`config.mk`:
```
export PLATFORM = asap7
export DESIGN_NAME = conv_encoder_tx
export DESIGN_NICKNAME = d
export VERILOG_FILES = /design/src/rtl/conv_encoder_tx.sv
export SDC_FILE = /design/constraint.sdc
export NUM_CORES = 1
export LEC_CHECK = 0
export ABC_CLOCK_PERIOD_IN_PS = 166
export BUFFER_PORTS_ARGS = -buffer_cell BUFx2_ASAP7_75t_R
export CORE_MARGIN = 0.5
export CORE_UTILIZATION = 54
export CORNER = BC
export DETAILED_ROUTE_END_ITERATION = 12
export PLACE_DENSITY = 0.81
export SYNTH_ARGS = -nofsm -noshare
export SYNTH_HDL_FRONTEND = slang
export SYNTH_SLANG_ARGS = --single-unit
```
`constraint.sdc`:
```
# times in ps, capacitances in fF
create_clock -name clk -period 166 [get_ports clk]
set_input_delay 16.6 -clock clk [delete_from_list [all_inputs] [get_ports clk]]
set_output_delay 16.6 -clock clk [all_outputs]
set_load 10 [all_outputs]
```
`src/rtl/conv_encoder_tx.sv`:
```
// ============================================================================
//  Module   : conv_encoder_tx
//  Purpose  : Rate-1/2, constraint-length-3 convolutional encoder (g0 = 111,
//             g1 = 101) fed from a 4-byte input FIFO. Each byte is encoded
//             LSB first into a 16-bit packet that is handed to a downstream
//             Viterbi decoder once that decoder reports it is not busy.
//  Ports    : clk          - system clock, rising edge
//             rst_n        - asynchronous active-low reset
//             dvalid_i     - input byte valid
//             data_i[7:0]  - input byte (bit 0 encoded first)
//             ready_o      - input FIFO can accept a byte
//             flush_i      - request to return encoder shift state to 00
//             busy_i       - downstream decoder busy, holds packet issue
//             data_o[15:0] - last issued encoded packet
//             dvalid_o     - one-cycle packet strobe
//             fifo_level_o - input FIFO occupancy, 0..4
//  Revision : 1.0 - initial release
// ============================================================================
`default_nettype none

module conv_encoder_tx (
  input  logic        clk,
  input  logic        rst_n,
  input  logic        dvalid_i,
  input  logic [7:0]  data_i,
  output logic        ready_o,
  input  logic        flush_i,
  input  logic        busy_i,
  output logic [15:0] data_o,
  output logic        dvalid_o,
  output logic [2:0]  fifo_level_o
);

  localparam logic [2:0] C_FIFO_FULL = 3'd4;
  localparam logic [2:0] C_LAST_BIT  = 3'd7;

  typedef enum logic [1:0] {
    ST_IDLE   = 2'd0,
    ST_ENCODE = 2'd1,
    ST_SEND   = 2'd2
  } state_t;

  state_t      r_state;

  // Input FIFO storage and bookkeeping
  logic [7:0]  r_fifo_mem [0:3];
  logic [1:0]  r_wr_ptr;
  logic [1:0]  r_rd_ptr;
  logic [2:0]  r_level;

  // Encoder datapath
  logic [7:0]  r_shift;      // byte being encoded, consumed from bit 0
  logic [2:0]  r_bit_cnt;
  logic [1:0]  r_enc_st;     // {s1, s0}, carried across bytes
  logic        r_flush_pend;
  logic [15:0] r_packet;

  // Registered outputs
  logic [15:0] r_data_o;
  logic        r_dvalid_o;

  logic        w_push;
  logic        w_pop;
  logic        w_bit;
  logic        w_p0;
  logic        w_p1;

  assign ready_o      = (r_level != C_FIFO_FULL);
  assign fifo_level_o = r_level;
  assign data_o       = r_data_o;
  assign dvalid_o     = r_dvalid_o;

  assign w_push = dvalid_i && ready_o;
  assign w_pop  = (r_state == ST_IDLE) && (r_level != 3'd0);

  assign w_bit  = r_shift[0];
  assign w_p0   = w_bit ^ r_enc_st[1] ^ r_enc_st[0];
  assign w_p1   = w_bit ^ r_enc_st[0];

  // FIFO storage needs no reset: contents are only read behind a valid level.
  always_ff @(posedge clk) begin
    if (w_push) begin
      r_fifo_mem[r_wr_ptr] <= data_i;
    end
  end

  always_ff @(posedge clk or negedge rst_n) begin
    if (!rst_n) begin
      r_wr_ptr <= 2'd0;
      r_rd_ptr <= 2'd0;
      r_level  <= 3'd0;
    end else begin
      if (w_push) begin
        r_wr_ptr <= r_wr_ptr + 2'd1;
      end
      if (w_pop) begin
        r_rd_ptr <= r_rd_ptr + 2'd1;
      end
      case ({w_push, w_pop})
        2'b10:   r_level <= r_level + 3'd1;
        2'b01:   r_level <= r_level - 3'd1;
        default: r_level <= r_level;
      endcase
    end
  end

  always_ff @(posedge clk or negedge rst_n) begin
    if (!rst_n) begin
      r_state      <= ST_IDLE;
      r_shift      <= 8'h00;
      r_bit_cnt    <= 3'd0;
      r_enc_st     <= 2'b00;
      r_flush_pend <= 1'b0;
      r_packet     <= 16'h0000;
      r_data_o     <= 16'h0000;
      r_dvalid_o   <= 1'b0;
    end else begin
      r_dvalid_o <= 1'b0;
      case (r_state)
        ST_IDLE: begin
          // A flush (direct or deferred) wins over nothing here: popping only
          // loads the shift register, so clearing {s1,s0} on the same edge
          // guarantees the popped byte starts from state 00.
          if (flush_i || r_flush_pend) begin
            r_enc_st <= 2'b00;
          end
          r_flush_pend <= 1'b0;
          if (w_pop) begin
            r_shift   <= r_fifo_mem[r_rd_ptr];
            r_bit_cnt <= 3'd0;
            r_state   <= ST_ENCODE;
          end
        end

        ST_ENCODE: begin
          // Defer flushes so the in-flight packet is encoded undisturbed.
          if (flush_i) begin
            r_flush_pend <= 1'b1;
          end
          // Shifting pairs in from the bottom lands bit 0's pair at [15:14]
          // after eight steps.
          r_packet  <= {r_packet[13:0], w_p0, w_p1};
          r_enc_st  <= {w_bit, r_enc_st[1]};
          r_shift   <= {1'b0, r_shift[7:1]};
          r_bit_cnt <= r_bit_cnt + 3'd1;
          if (r_bit_cnt == C_LAST_BIT) begin
            r_state <= ST_SEND;
          end
        end

        ST_SEND: begin
          if (flush_i) begin
            r_flush_pend <= 1'b1;
          end
          if (!busy_i) begin
            r_dvalid_o <= 1'b1;
            r_data_o   <= r_packet;
            r_state    <= ST_IDLE;
          end
        end

        default: begin
          r_state <= ST_IDLE;
        end
      endcase
    end
  end

endmodule

`default_nettype wire

```
==> reports/qor.txt, run 1 <==
status -> finished, violations left
failing checks -> setup timing
die area -> 132.2 µm²
slowest CP cell -> DFFASRHQNx1
Nets -> 563
FP Rows -> 38
Num Clock Sinks -> 88
# fillers -> 506
vias in the first global route -> 3655
CTS root buf -> BUFx2
post-route antenna net violation count -> 0
Static Leakage -> 38.65 nW
WHS Path Cells -> 3
number of cells on the critical path -> 7
Post-synth top flop -> DFFASRHQNx1
CTS buffer count -> 9
Final Critical Period -> 181.0 ps
DP Wirelength -> 650.7 µm
share of the synthesized area in the top cell type -> 35.68%
Syn Area/Cell -> 0.1451 µm²
post-route cell area -> 72.70 µm²
register bit total from synthesis -> 88
Die X -> 11.50 µm
Final Util -> 67.98%
Flop pwr share -> 38.4%
dpl cells -> 565
Detailed Route WL -> 998 µm
DRC viols -> 0
Ant. Diodes -> 0
1st-pass router iterations -> 3
Iteration-0 DRC Markers -> 103
peak supply drop -> 22.82 mV
CP Capture Type -> flop
synth-to-layout area growth -> 22.18%
pre-CTS setup slack -> 3.651 ps
total core area -> 106.9 µm²
max cap viols -> 0
critical path startpoint -> fifo_level_o[1]
WP data arrival -> 223 ps
Max clock buf depth -> 2
via count -> 3968
setup TNS -> -297.3 ps
gpl congestion -> 0.5035
worst hold slack -> 3.081 ps
fmax -> 5526 MHz
die height -> 11.50 µm
routed vias/inst -> 6.288
WP buf/inv -> 3
clock latency on the worst-skew pair -> 50 ps
cells after synthesis -> 410
Final setup viols -> 41
min-delay src -> dvalid_i
skew final -> 4.849 ps
Final Instance Count excl. Fillers -> 631
mapped cell area -> 59.50 µm²
Psw -> 1.783 mW
Clock Power Share -> 9.2%
Sw Ratio -> 40.27%
sequential share of the synthesized area -> 51.36%
Placed Instance Area -> 65.51 µm²
crit path max fanout -> 8
Setup WS post-layout -> -14.96 ps
area leader, netlist -> DFFASRHQNx1
Area contributors post-synth -> DFFASRHQNx1, DFFHQNx1, AO21x1, NAND2x1, AND3x1
Relative slew margins -> 80.24%
Worst Path Class, Setup -> reg -> reg
worst path cell trace -> NAND2x2 -> BUFx3 -> BUFx6f -> OA211x2 -> BUFx6f -> NAND2x2 -> OA21x2
critical path startpoint category -> flop
IO Pins -> 34
Slew Limit Fails -> 0
total power -> 4.428 mW
CTS H-tree depth -> 3
Register-to-Register Path Depth -> 7
number of port buffers -> 33
clock slew at reported path FFs -> 32 ps
GRT Overall Usage -> 9.129%
CTS tree -> built
Final Cycle Share -> 109.0%
Routed WL per cell -> 1.582 µm
WP data required -> 208 ps
Synth warnings -> 1
max incr delay on CP -> 54 ps
worst r2r src -> fifo_level_o[1]
final hold viol count -> 0
cell-internal power -> 2.645 mW
Worst Hold Class -> in -> reg
power density cells -> 60910 mW/mm²
fraction of layout cells with a size suffix above 1 -> 36.22%
Initial Util -> 55.64%
pin count of the biggest net entering global routing -> 39
CP delay by family, top -> flip-flops
Worst Max-Slew Pin Slew -> 63.23 ps
first-pass GRT wire length -> 1.606 mm
Combinational Power Share -> 52.4%
remaining global-route overflow -> 0
post-synth cell types -> 34
FFs w/ async S/R, synth -> 63.64%
RSZ-0062 raised after global routing -> true
==> power by group through the flow <==
stage / clock network (mW) / registers (mW) / logic [mW]
floorplan: 0 / 1.71 / 1.83
global placement: 0 / 1.71 / 2.02
detailed placement: 0 / 1.72 / 2.04
CTS: 0.407 / 1.69 / 2.20
global route: 0.432 / 1.72 / 2.41
finish: 0.409 / 1.70 / 2.32
==> final timing paths <==
path | to | slack, ps
setup / recovery | r_fifo_mem[1][5] | -15
hold / removal | fifo_level_o[2] | 3
setup reg to reg | r_fifo_mem[1][5] | -15
hold reg to reg | r_enc_st[0] | 41
max in group asynchronous | data_o[8] | 130
min in group asynchronous | r_enc_st[1] | 8
==> area by class of cell <==
type | instances | area, µm² | share of cell area [%]
multi-input cells | 234 | 24.28 | 33.39
inverters | 64 | 2.901 | 3.991
flip-flops and latches | 88 | 30.56 | 42.04
well taps | 76 | 2.216 | 3.049
clock buffers | 10 | 0.7727 | 1.063
clock inverters | 6 | 0.5249 | 0.7220
tie cells | 56 | 2.449 | 3.369
repair buffers | 97 | 8.996 | 12.37
==> registers in the layout, indices dropped and copies added, names as in the netlist <==
signal,cells
r_bit_cnt,3
dvalid_o,1
data_o,16
r_wr_ptr,2
r_enc_st,2
r_flush_pend,1
fifo_level_o,3
r_packet,16
r_rd_ptr,2
r_fifo_mem,32
r_shift,8
r_state,2
==> repair_timing <==
item | CTS | global route
gates cloned | 1 | 1
endpoints found under the hold margin | 54 | 21
hold buffers | 24 | 8
gates resized for setup | 30 | 20
setup buffers | 8 | 8
endpoints found under the setup margin | 25 | 53
pin swaps | 3 | 19
==> Yosys cell counts (2+ instances only) <==
cell / n
BUFx4f: 3
BUFx3: 6
NAND2x2: 3
INVx1: 64
AOI21x1: 15
OAI22x1: 2
AO21x1: 38
OA211x2: 21
OR3x1: 5
AO221x1: 4
BUFx2: 7
NAND2x1: 36
AND2x2: 5
BUFx6f: 6
AO32x1: 2
XNOR2x2: 6
DFFHQNx1: 32
OA21x2: 30
DFFASRHQNx1: 56
OR2x2: 4
NOR2x1: 17
AO221x2: 2
AND3x1: 35
==> worst register-to-register path, stage by stage (launching register included) <==
cell	delay, ps
DFFASRHQNx1	54
NAND2x2	11
BUFx3	15
BUFx6f	12
OA211x2	27
BUFx6f	17
NAND2x2	17
OA21x2	21
==> cells by family (layout without fill, tap and decap cells) <==
| logic type | after synthesis | after routing | synth area share (%) |
|---|---|---|---|
| AO/OA/AOI/OAI | 116 | 116 | 20.61 |
| XOR/XNOR | 7 | 7 | 1.887 |
| buffers and inverters | 87 | 177 | 8.944 |
| flip-flops | 88 | 88 | 51.36 |
| other | 1 | 56 | 0.07351 |
| AND/OR/NAND/NOR | 111 | 111 | 17.13 |
==> layout by cell type (no fill, tap or decap), drive strengths merged <==
master / netlist / routed
AND2: 5 / 5
AND3: 36 / 36
AND4: 1 / 1
AO21: 38 / 38
AO22: 1 / 1
AO221: 6 / 6
AO32: 2 / 2
AOI21: 15 / 15
BUF: 23 / 107
DFFASRHQN: 56 / 56
DFFHQN: 32 / 32
INV: 64 / 70
NAND2: 39 / 39
NOR2: 18 / 18
NOR3: 1 / 1
OA21: 30 / 30
OA211: 21 / 21
OAI21: 1 / 1
OAI22: 2 / 2
OR2: 4 / 4
OR3: 5 / 5
OR4: 1 / 1
OR5: 1 / 1
TIEHI: 1 / 56
XNOR2: 6 / 6
XOR2: 1 / 1
==> per-layer routing <==
metal / GRT usage (%) / wire, µm / vias up
M1: - / - / 1574
M2: 20.27 / 358 / 2189
M3: 19.77 / 555 / 183
M4: 2.155 / 69 / 22
M5: 2.474 / 15 / 0
M6: 0 / 0 / 0
M7: 0 / 0 / -
Note: power is estimated with default switching activity, not from simulation.
==> run 2, diff against run 1 <==
--- a/config.mk
+++ b/config.mk
@@ -11,7 +11,7 @@
 export CORE_UTILIZATION = 54
 export CORNER = BC
 export DETAILED_ROUTE_END_ITERATION = 12
-export PLACE_DENSITY = 0.81
+export PLACE_DENSITY = 0.77
 export SYNTH_ARGS = -nofsm -noshare
 export SYNTH_HDL_FRONTEND = slang
 export SYNTH_SLANG_ARGS = --single-unit
==> reports/qor.txt, run 2 (synthesis results as in run 1) <==
DRT M2 WL -> 362 µm (+1.1%)
Largest Register -> r_fifo_mem
CP endpoint -> r_fifo_mem[1][2]
CP Capture Type -> flop
total core area -> 106.9 µm² (unchanged)
post-route antenna net violation count -> 0 (unchanged)
CTS buffer count -> 9 (unchanged)
# fillers -> 516 (+2.0%)
commonest non-fill, non-tap cell in the layout -> BUFx2
DRC viols -> 0 (unchanged)
Relative slew margins -> 80.57% (+0.33 points)
Worst Path Class, Setup -> reg -> reg
routed vias/inst -> 6.429 (+2.2%)
Worst Hold Class -> in -> reg
reg2reg end -> r_fifo_mem[1][2]
min-delay src -> data_i[6]
1st-pass router iterations -> 3 (unchanged)
crit path max fanout -> 7 (-1)
critical path startpoint -> fifo_level_o[0]
failing checks -> setup timing
WL M3 -> 531 µm (-4.3%)
DP Wirelength -> 663.2 µm (+1.9%)
Slew Limit Fails -> 0 (unchanged)
pre-CTS setup slack -> 5.234 ps (+1.583 ps)
Final setup viols -> 35 (-15%)
pin count of the biggest net entering global routing -> 38 (-2.6%)
Die X -> 11.50 µm (unchanged)
number of port buffers -> 33 (unchanged)
Reg2Reg Setup Slack -> -17 ps (-2 ps)
status -> finished, violations left
Final Cycle Share -> 110.1% (+1.1 points)
first-pass GRT wire length -> 1.597 mm (-0.56%)
vias in the first global route -> 3646 (-0.25%)
gpl congestion -> 0.5119 (+1.7%)
peak supply drop -> 23.09 mV (+1.2%)
Final Critical Period -> 182.7 ps (+1.788 ps)
Static Leakage -> 38.21 nW (-1.1%)
Ant. Diodes -> 0 (unchanged)
worst r2r src -> fifo_level_o[0]
commonest non-fill, non-tap cells in the layout -> BUFx2, INVx1, DFFASRHQNx1, TIEHIx1, AO21x1
CTS root buf -> BUFx2
die height -> 11.50 µm (unchanged)
GRT Overall Usage -> 9.084% (-0.045 points)
clock latency on the worst-skew pair -> 51 ps (about the same)
Num Clock Sinks -> 88 (unchanged)
Iteration-0 DRC Markers -> 133 (+29%)
Worst Max-Slew Pin Slew -> 62.18 ps (-1.054 ps)
max cap viols -> 0 (unchanged)
IO Pins -> 34 (unchanged)
Nets -> 561 (-0.36%)
Routed WL per cell -> 1.547 µm (-2.2%)
max reg flops -> 32 (unchanged)
skew final -> 5.383 ps (+0.5340 ps)
die area -> 132.2 µm² (unchanged)
RSZ-0062 raised after global routing -> true
fmax -> 5472 MHz (-0.98%)
routed wl M4 -> 61 µm (-12%)
WP data arrival -> 224 ps (about the same)
via count -> 4044 (+1.9%)
total power -> 4.466 mW (+0.87%)
power density cells -> 61840 mW/mm² (+1.5%)
Detailed Route WL -> 973 µm (-2.5%)
Initial Util -> 55.64% (unchanged)
CTS H-tree depth -> 3 (unchanged)
WP data required -> 208 ps (about the same)
CTS tree -> built
critical path startpoint category -> flop
FP Rows -> 38 (unchanged)
final hold viol count -> 0 (unchanged)
clock slew at reported path FFs -> 35 ps (+3 ps)
Max clock buf depth -> 2 (unchanged)
remaining global-route overflow -> 0 (unchanged)
synth-to-layout area growth -> 21.39%
fraction of layout cells with a size suffix above 1 -> 34.54% (-1.7 points)
Setup WS post-layout -> -16.75 ps (-1.788 ps)
Register-to-Register Path Depth -> 7 (unchanged)
[run 2: changes by cell type in the layout (fill, tap and decap cells not counted), sizes merged]
cell / previous run / this run
BUF: 107 / 104
OA211: 21 / 22
[run 2: layout make-up]
type                    count  area, µm²  share of cell area [%]
inverters                  64      2.931                   4.057
clock buffers              10      1.094                   1.514
well taps                  76      2.216                   3.068
clock inverters             6     0.5249                  0.7267
multi-input cells         235      23.91                   33.10
tie cells                  56      2.449                   3.391
flip-flops and latches     88      30.56                   42.31
repair buffers             94      8.544                   11.83
[run 2: power breakdown]
group,internal (mW),switching (mW),total (mW)
registers,1.41,0.277,1.69
clock network,0.180,0.297,0.477
logic,1.11,1.19,2.30
[run 2: worst min path at each step]
| stage | to | slack (ps) | cells after the start |
|---|---|---|---|
| global route | r_fifo_mem[1][2] | 0.6 | 4 |
| floorplan | data_o[0] | -0.3 | 0 |
| CTS | r_fifo_mem[2][0] | 0.3 | 4 |
| finish | r_fifo_mem[2][6] | 2 | 4 |
| global placement | data_o[2] | 26 | 1 |
| detailed placement | data_o[2] | 26 | 1 |
[run 2: through the flow]
step | cell area (µm²) | hold WS [ps] | std cells | util [%] | TNS, ps
after floorplan | 62.01 | -0.3035 | 465 | - | -13.47
after global placement | 65.92 | 26.00 | 569 | 61.64 | 0
after detailed placement | 65.92 | 25.83 | 569 | 61.64 | 0
after CTS | 70.76 | 0.3245 | 616 | 66.17 | -39.51
after global routing | 72.23 | 0.5605 | 629 | 67.55 | -410.1
final | 72.23 | 1.784 | 629 | 67.55 | -244.2
[run 2: layer usage]
| metal | track usage (%) | up-vias | part of all wire, % |
|---|---|---|---|
| M1 | - | 1573 | - |
| M2 | 20.15 | 2264 | 37 |
| M3 | 19.41 | 184 | 55 |
| M4 | 2.095 | 23 | 6.3 |
| M5 | 2.877 | 0 | 1.7 |
| M6 | 0 | 0 | 0 |
| M7 | 0 | - | 0 |
[run 2: critical path, stage by stage, from the launching register on]
cell         delay, ps
DFFASRHQNx1         54
NAND2x2             15
BUFx3               15
BUFx6f              12
OA211x2             27
BUFx6f              17
AND3x1              20
AO21x1              12
[run 2: timing repair]
item                                    CTS  global route
pin swaps                                 3            26
gates resized for setup                  27             8
setup buffers                             8             6
gates cloned                              0             1
endpoints found under the hold margin    55             9
endpoints found under the setup margin    4            48
hold buffers                             23             6
==> run 3, diff against run 2 <==
--- a/config.mk
+++ b/config.mk
@@ -5,6 +5,7 @@
 export SDC_FILE = /design/constraint.sdc
 export NUM_CORES = 1
 export LEC_CHECK = 0
+export ABC_AREA = 1
 export ABC_CLOCK_PERIOD_IN_PS = 166
 export BUFFER_PORTS_ARGS = -buffer_cell BUFx2_ASAP7_75t_R
 export CORE_MARGIN = 0.5
==> reports/qor.txt, run 3 <==
status -> finished, violations left
failing checks -> setup timing
Die X -> 11.77 µm (+2.4%)
synth-to-layout area growth -> 25.22%
cells after synthesis -> 433 (+5.6%)
slowest CP cell -> DFFASRHQNx1
fmax -> 5511 MHz (+0.72%)
Final Cycle Share -> 109.3% (-0.79 points)
final hold viol count -> 0 (unchanged)
clock slew at reported path FFs -> 20 ps (-15 ps)
mapped cell area -> 62.62 µm² (+5.2%)
sequential share of the synthesized area -> 48.80% (-2.6 points)
routed vias/inst -> 6.191 (-3.7%)
Final Util -> 69.65% (+2.1 points)
DRT M2 WL -> 389 µm (+7.5%)
Setup WS post-layout -> -15.44 ps (+1.305 ps)
Largest Register -> r_fifo_mem
share of the synthesized area in the top cell type -> 33.90% (-1.8 points)
Worst Max-Slew Pin Slew -> 67.39 ps (+5.207 ps)
Num Clock Sinks -> 88 (unchanged)
CP delay by family, top -> flip-flops
commonest non-fill, non-tap cells in the layout -> INVx1, OAI21x1, DFFASRHQNx1, TIEHIx1, AO21x1
reg2reg end -> r_shift[4]
Area contributors post-synth -> DFFASRHQNx1, DFFHQNx1, OAI21x1, NAND2x1, AO21x1
Psw -> 2.189 mW (+24%)
FFs w/ async S/R, synth -> 63.64% (unchanged)
Iteration-0 DRC Markers -> 117 (-12%)
clock latency on the worst-skew pair -> 48 ps (-3 ps)
Synth warnings -> 1 (unchanged)
peak supply drop -> 24.24 mV (+5.0%)
cell-internal power -> 2.769 mW (+2.6%)
area leader, netlist -> DFFASRHQNx1
DP Wirelength -> 750.9 µm (+13%)
Post-synth top cells -> INVx1, OAI21x1, DFFASRHQNx1, NAND2x1, AO21x1
Syn Area/Cell -> 0.1446 µm² (-0.35%)
Detailed Route WL -> 1.064 mm (+9.4%)
pre-CTS setup slack -> -6.604 ps (-11.84 ps)
power density cells -> 63220 mW/mm² (+2.2%)
Ant. Diodes -> 0 (unchanged)
1st-pass router iterations -> 3 (unchanged)
WP buf/inv -> 3 (unchanged)
pin count of the biggest net entering global routing -> 23 (-39%)
Reg2Reg Setup Slack -> -15 ps (about the same)
fraction of layout cells with a size suffix above 1 -> 29.10% (-5.4 points)
total core area -> 112.6 µm² (+5.3%)
CTS root buf -> BUFx4
number of port buffers -> 33 (unchanged)
WP data arrival -> 216 ps (-9 ps)
gpl congestion -> 0.5193 (+1.4%)
DRC viols -> 0 (unchanged)
worst path cell trace -> NAND2x2 -> BUFx6f -> BUFx3 -> NOR2x2 -> AO21x2 -> INVx5 -> NAND2x1 -> OAI21x1
worst r2r src -> fifo_level_o[1]
critical path startpoint category -> flop
first-pass GRT wire length -> 1.835 mm (+15%)
CP Capture Type -> flop
Final setup viols -> 39 (+11%)
top-count cell post-synth -> INVx1
Clock Power Share -> 9.9% (-0.8 points)
register bit total from synthesis -> 88 (unchanged)
Max clock buf depth -> 2 (unchanged)
Relative slew margins -> 78.94% (-1.6 points)
min-delay src -> data_i[2]
skew final -> 3.063 ps (-2.320 ps)
max cap viols -> 0 (unchanged)
max reg flops -> 32 (unchanged)
Routed WL per cell -> 1.590 µm (+2.8%)
CTS H-tree depth -> 3 (unchanged)
GRT Overall Usage -> 10.25% (+1.2 points)
die height -> 11.77 µm (+2.4%)
post-synth cell types -> 28 (-18%)
max incr delay on CP -> 51 ps (-2 ps)
post-route antenna net violation count -> 0 (unchanged)
CTS tree -> built
Initial Util -> 55.62% (about the same)
Flop pwr share -> 34.5% (-3.2 points)
Combinational Power Share -> 55.5% (+3.9 points)
Worst Path Class, Setup -> reg -> reg
Register-to-Register Path Depth -> 8 (+1)
Worst Hold Class -> in -> reg
Post-synth top flop -> DFFASRHQNx1
IO Pins -> 34 (unchanged)
remaining global-route overflow -> 0 (unchanged)
crit path max fanout -> 8 (+1)
routed wl M4 -> 71 µm (+16%)
die area -> 138.5 µm² (+4.8%)
Nets -> 599 (+6.8%)
setup TNS -> -265.3 ps (-21.02 ps)
WHS Path Cells -> 4 (unchanged)
Slew Limit Fails -> 0 (unchanged)
Min-Delay Endpoint -> r_fifo_mem[2][2]
Static Leakage -> 40.24 nW (+5.3%)
FP Rows -> 39 (+2.6%)
CTS buffer count -> 9 (unchanged)
WL M3 -> 586 µm (+10%)
Final Critical Period -> 181.4 ps (-1.306 ps)
WP data required -> 200 ps (-8 ps)
RSZ-0062 raised after global routing -> true
via count -> 4142 (+2.4%)
Sw Ratio -> 44.15% (+4.6 points)
vias in the first global route -> 4103 (+13%)
run 3: changes by cell type after synthesis, moves of 6 or more:
cell      change
OA211x2      -21
OA21x2       -27
NAND2x1      +20
NOR2x1        +9
AOI21x1       +6
OAI21x1      +60
AOI221x1      +7
AND3x1       -32
AO21x1       +16
run 3: logic make-up (layout without fill, tap and decap cells):
logic type	after synthesis	after routing	synth area share, %
other cells	1	56	0.06985
compound gates	150	150	26.43
flops	88	88	48.80
simple gates	97	98	14.53
buf+inv	89	191	8.126
xor+xnor	8	8	2.049
run 3: worst max-delay path by stage:
stage / from / endpoint / slack (ps) / depth (start not counted)
6_report: fifo_level_o[1] / r_shift[4] / -15 / 8
5_1_grt: fifo_level_o[1] / r_shift[4] / -19 / 8
4_1_cts: fifo_level_o[1] / ready_o / -12 / 5
3_5_place_dp: fifo_level_o[0] / fifo_level_o[0] / -7 / 5
3_3_place_gp: fifo_level_o[0] / fifo_level_o[0] / -4 / 5
2_1_floorplan: fifo_level_o[1] / r_fifo_mem[2][6] / -23 / 7
run 3: per-layer routing:
metal	GRT usage, %	up-vias	share of wire [%]
M7	0	-	0
M6	0	0	0
M5	2.387	0	1.6
M4	2.255	26	6.7
M3	22.38	183	55
M2	23.01	2296	37
M1	-	1637	-
run 3: repair_timing:
action                                 4_1_cts  5_1_grt
setup buffers                               14        9
endpoints found under the hold margin       52        0
setup endpoints to repair                   40       50
pin swaps                                    8       17
cloned                                       2        0
hold buffers                                15        0
resized for setup                           39       14
run 3: final cells by class:
type                            instances  area (µm²)
Clock inverter                          4      0.3208
Clock buffer                           12       1.385
Tie cell                               56       2.449
Fill cell                             547       34.18
Multi-Input combinational cell        256       28.20
Inverter                               69       3.266
Sequential cell                        88       30.56
Tap cell                               78       2.274
Timing Repair Buffer                  106       9.958
run 3: power by group through the flow:
stage | clock network, mW | logic (mW) | registers (mW)
5_1_grt | 0.520 | 2.87 | 1.73
2_1_floorplan | 0 | 2.06 | 1.72
3_5_place_dp | 0 | 2.42 | 1.74
6_report | 0.492 | 2.75 | 1.71
4_1_cts | 0.495 | 2.64 | 1.71
3_3_place_gp | 0 | 2.39 | 1.73
run 3: per-stage QoR:
step / hold slack [ps] / instance area [µm²] / power, mW / std cells
floorplan: -0.3035 / 65.09 / 3.771 / 488
finish: 0.7406 / 78.41 / 4.957 / 669
CTS: 0.6853 / 77.01 / 4.844 / 660
global route: 0.2410 / 78.41 / 5.127 / 669
detailed placement: 25.38 / 71.27 / 4.157 / 613
global placement: 25.39 / 71.27 / 4.116 / 613
run 3: tightest hold or removal path, stage by stage:
cell and delay (ps):
BUFx2 10, BUFx2 12, INVx1 15, OAI21x1 8
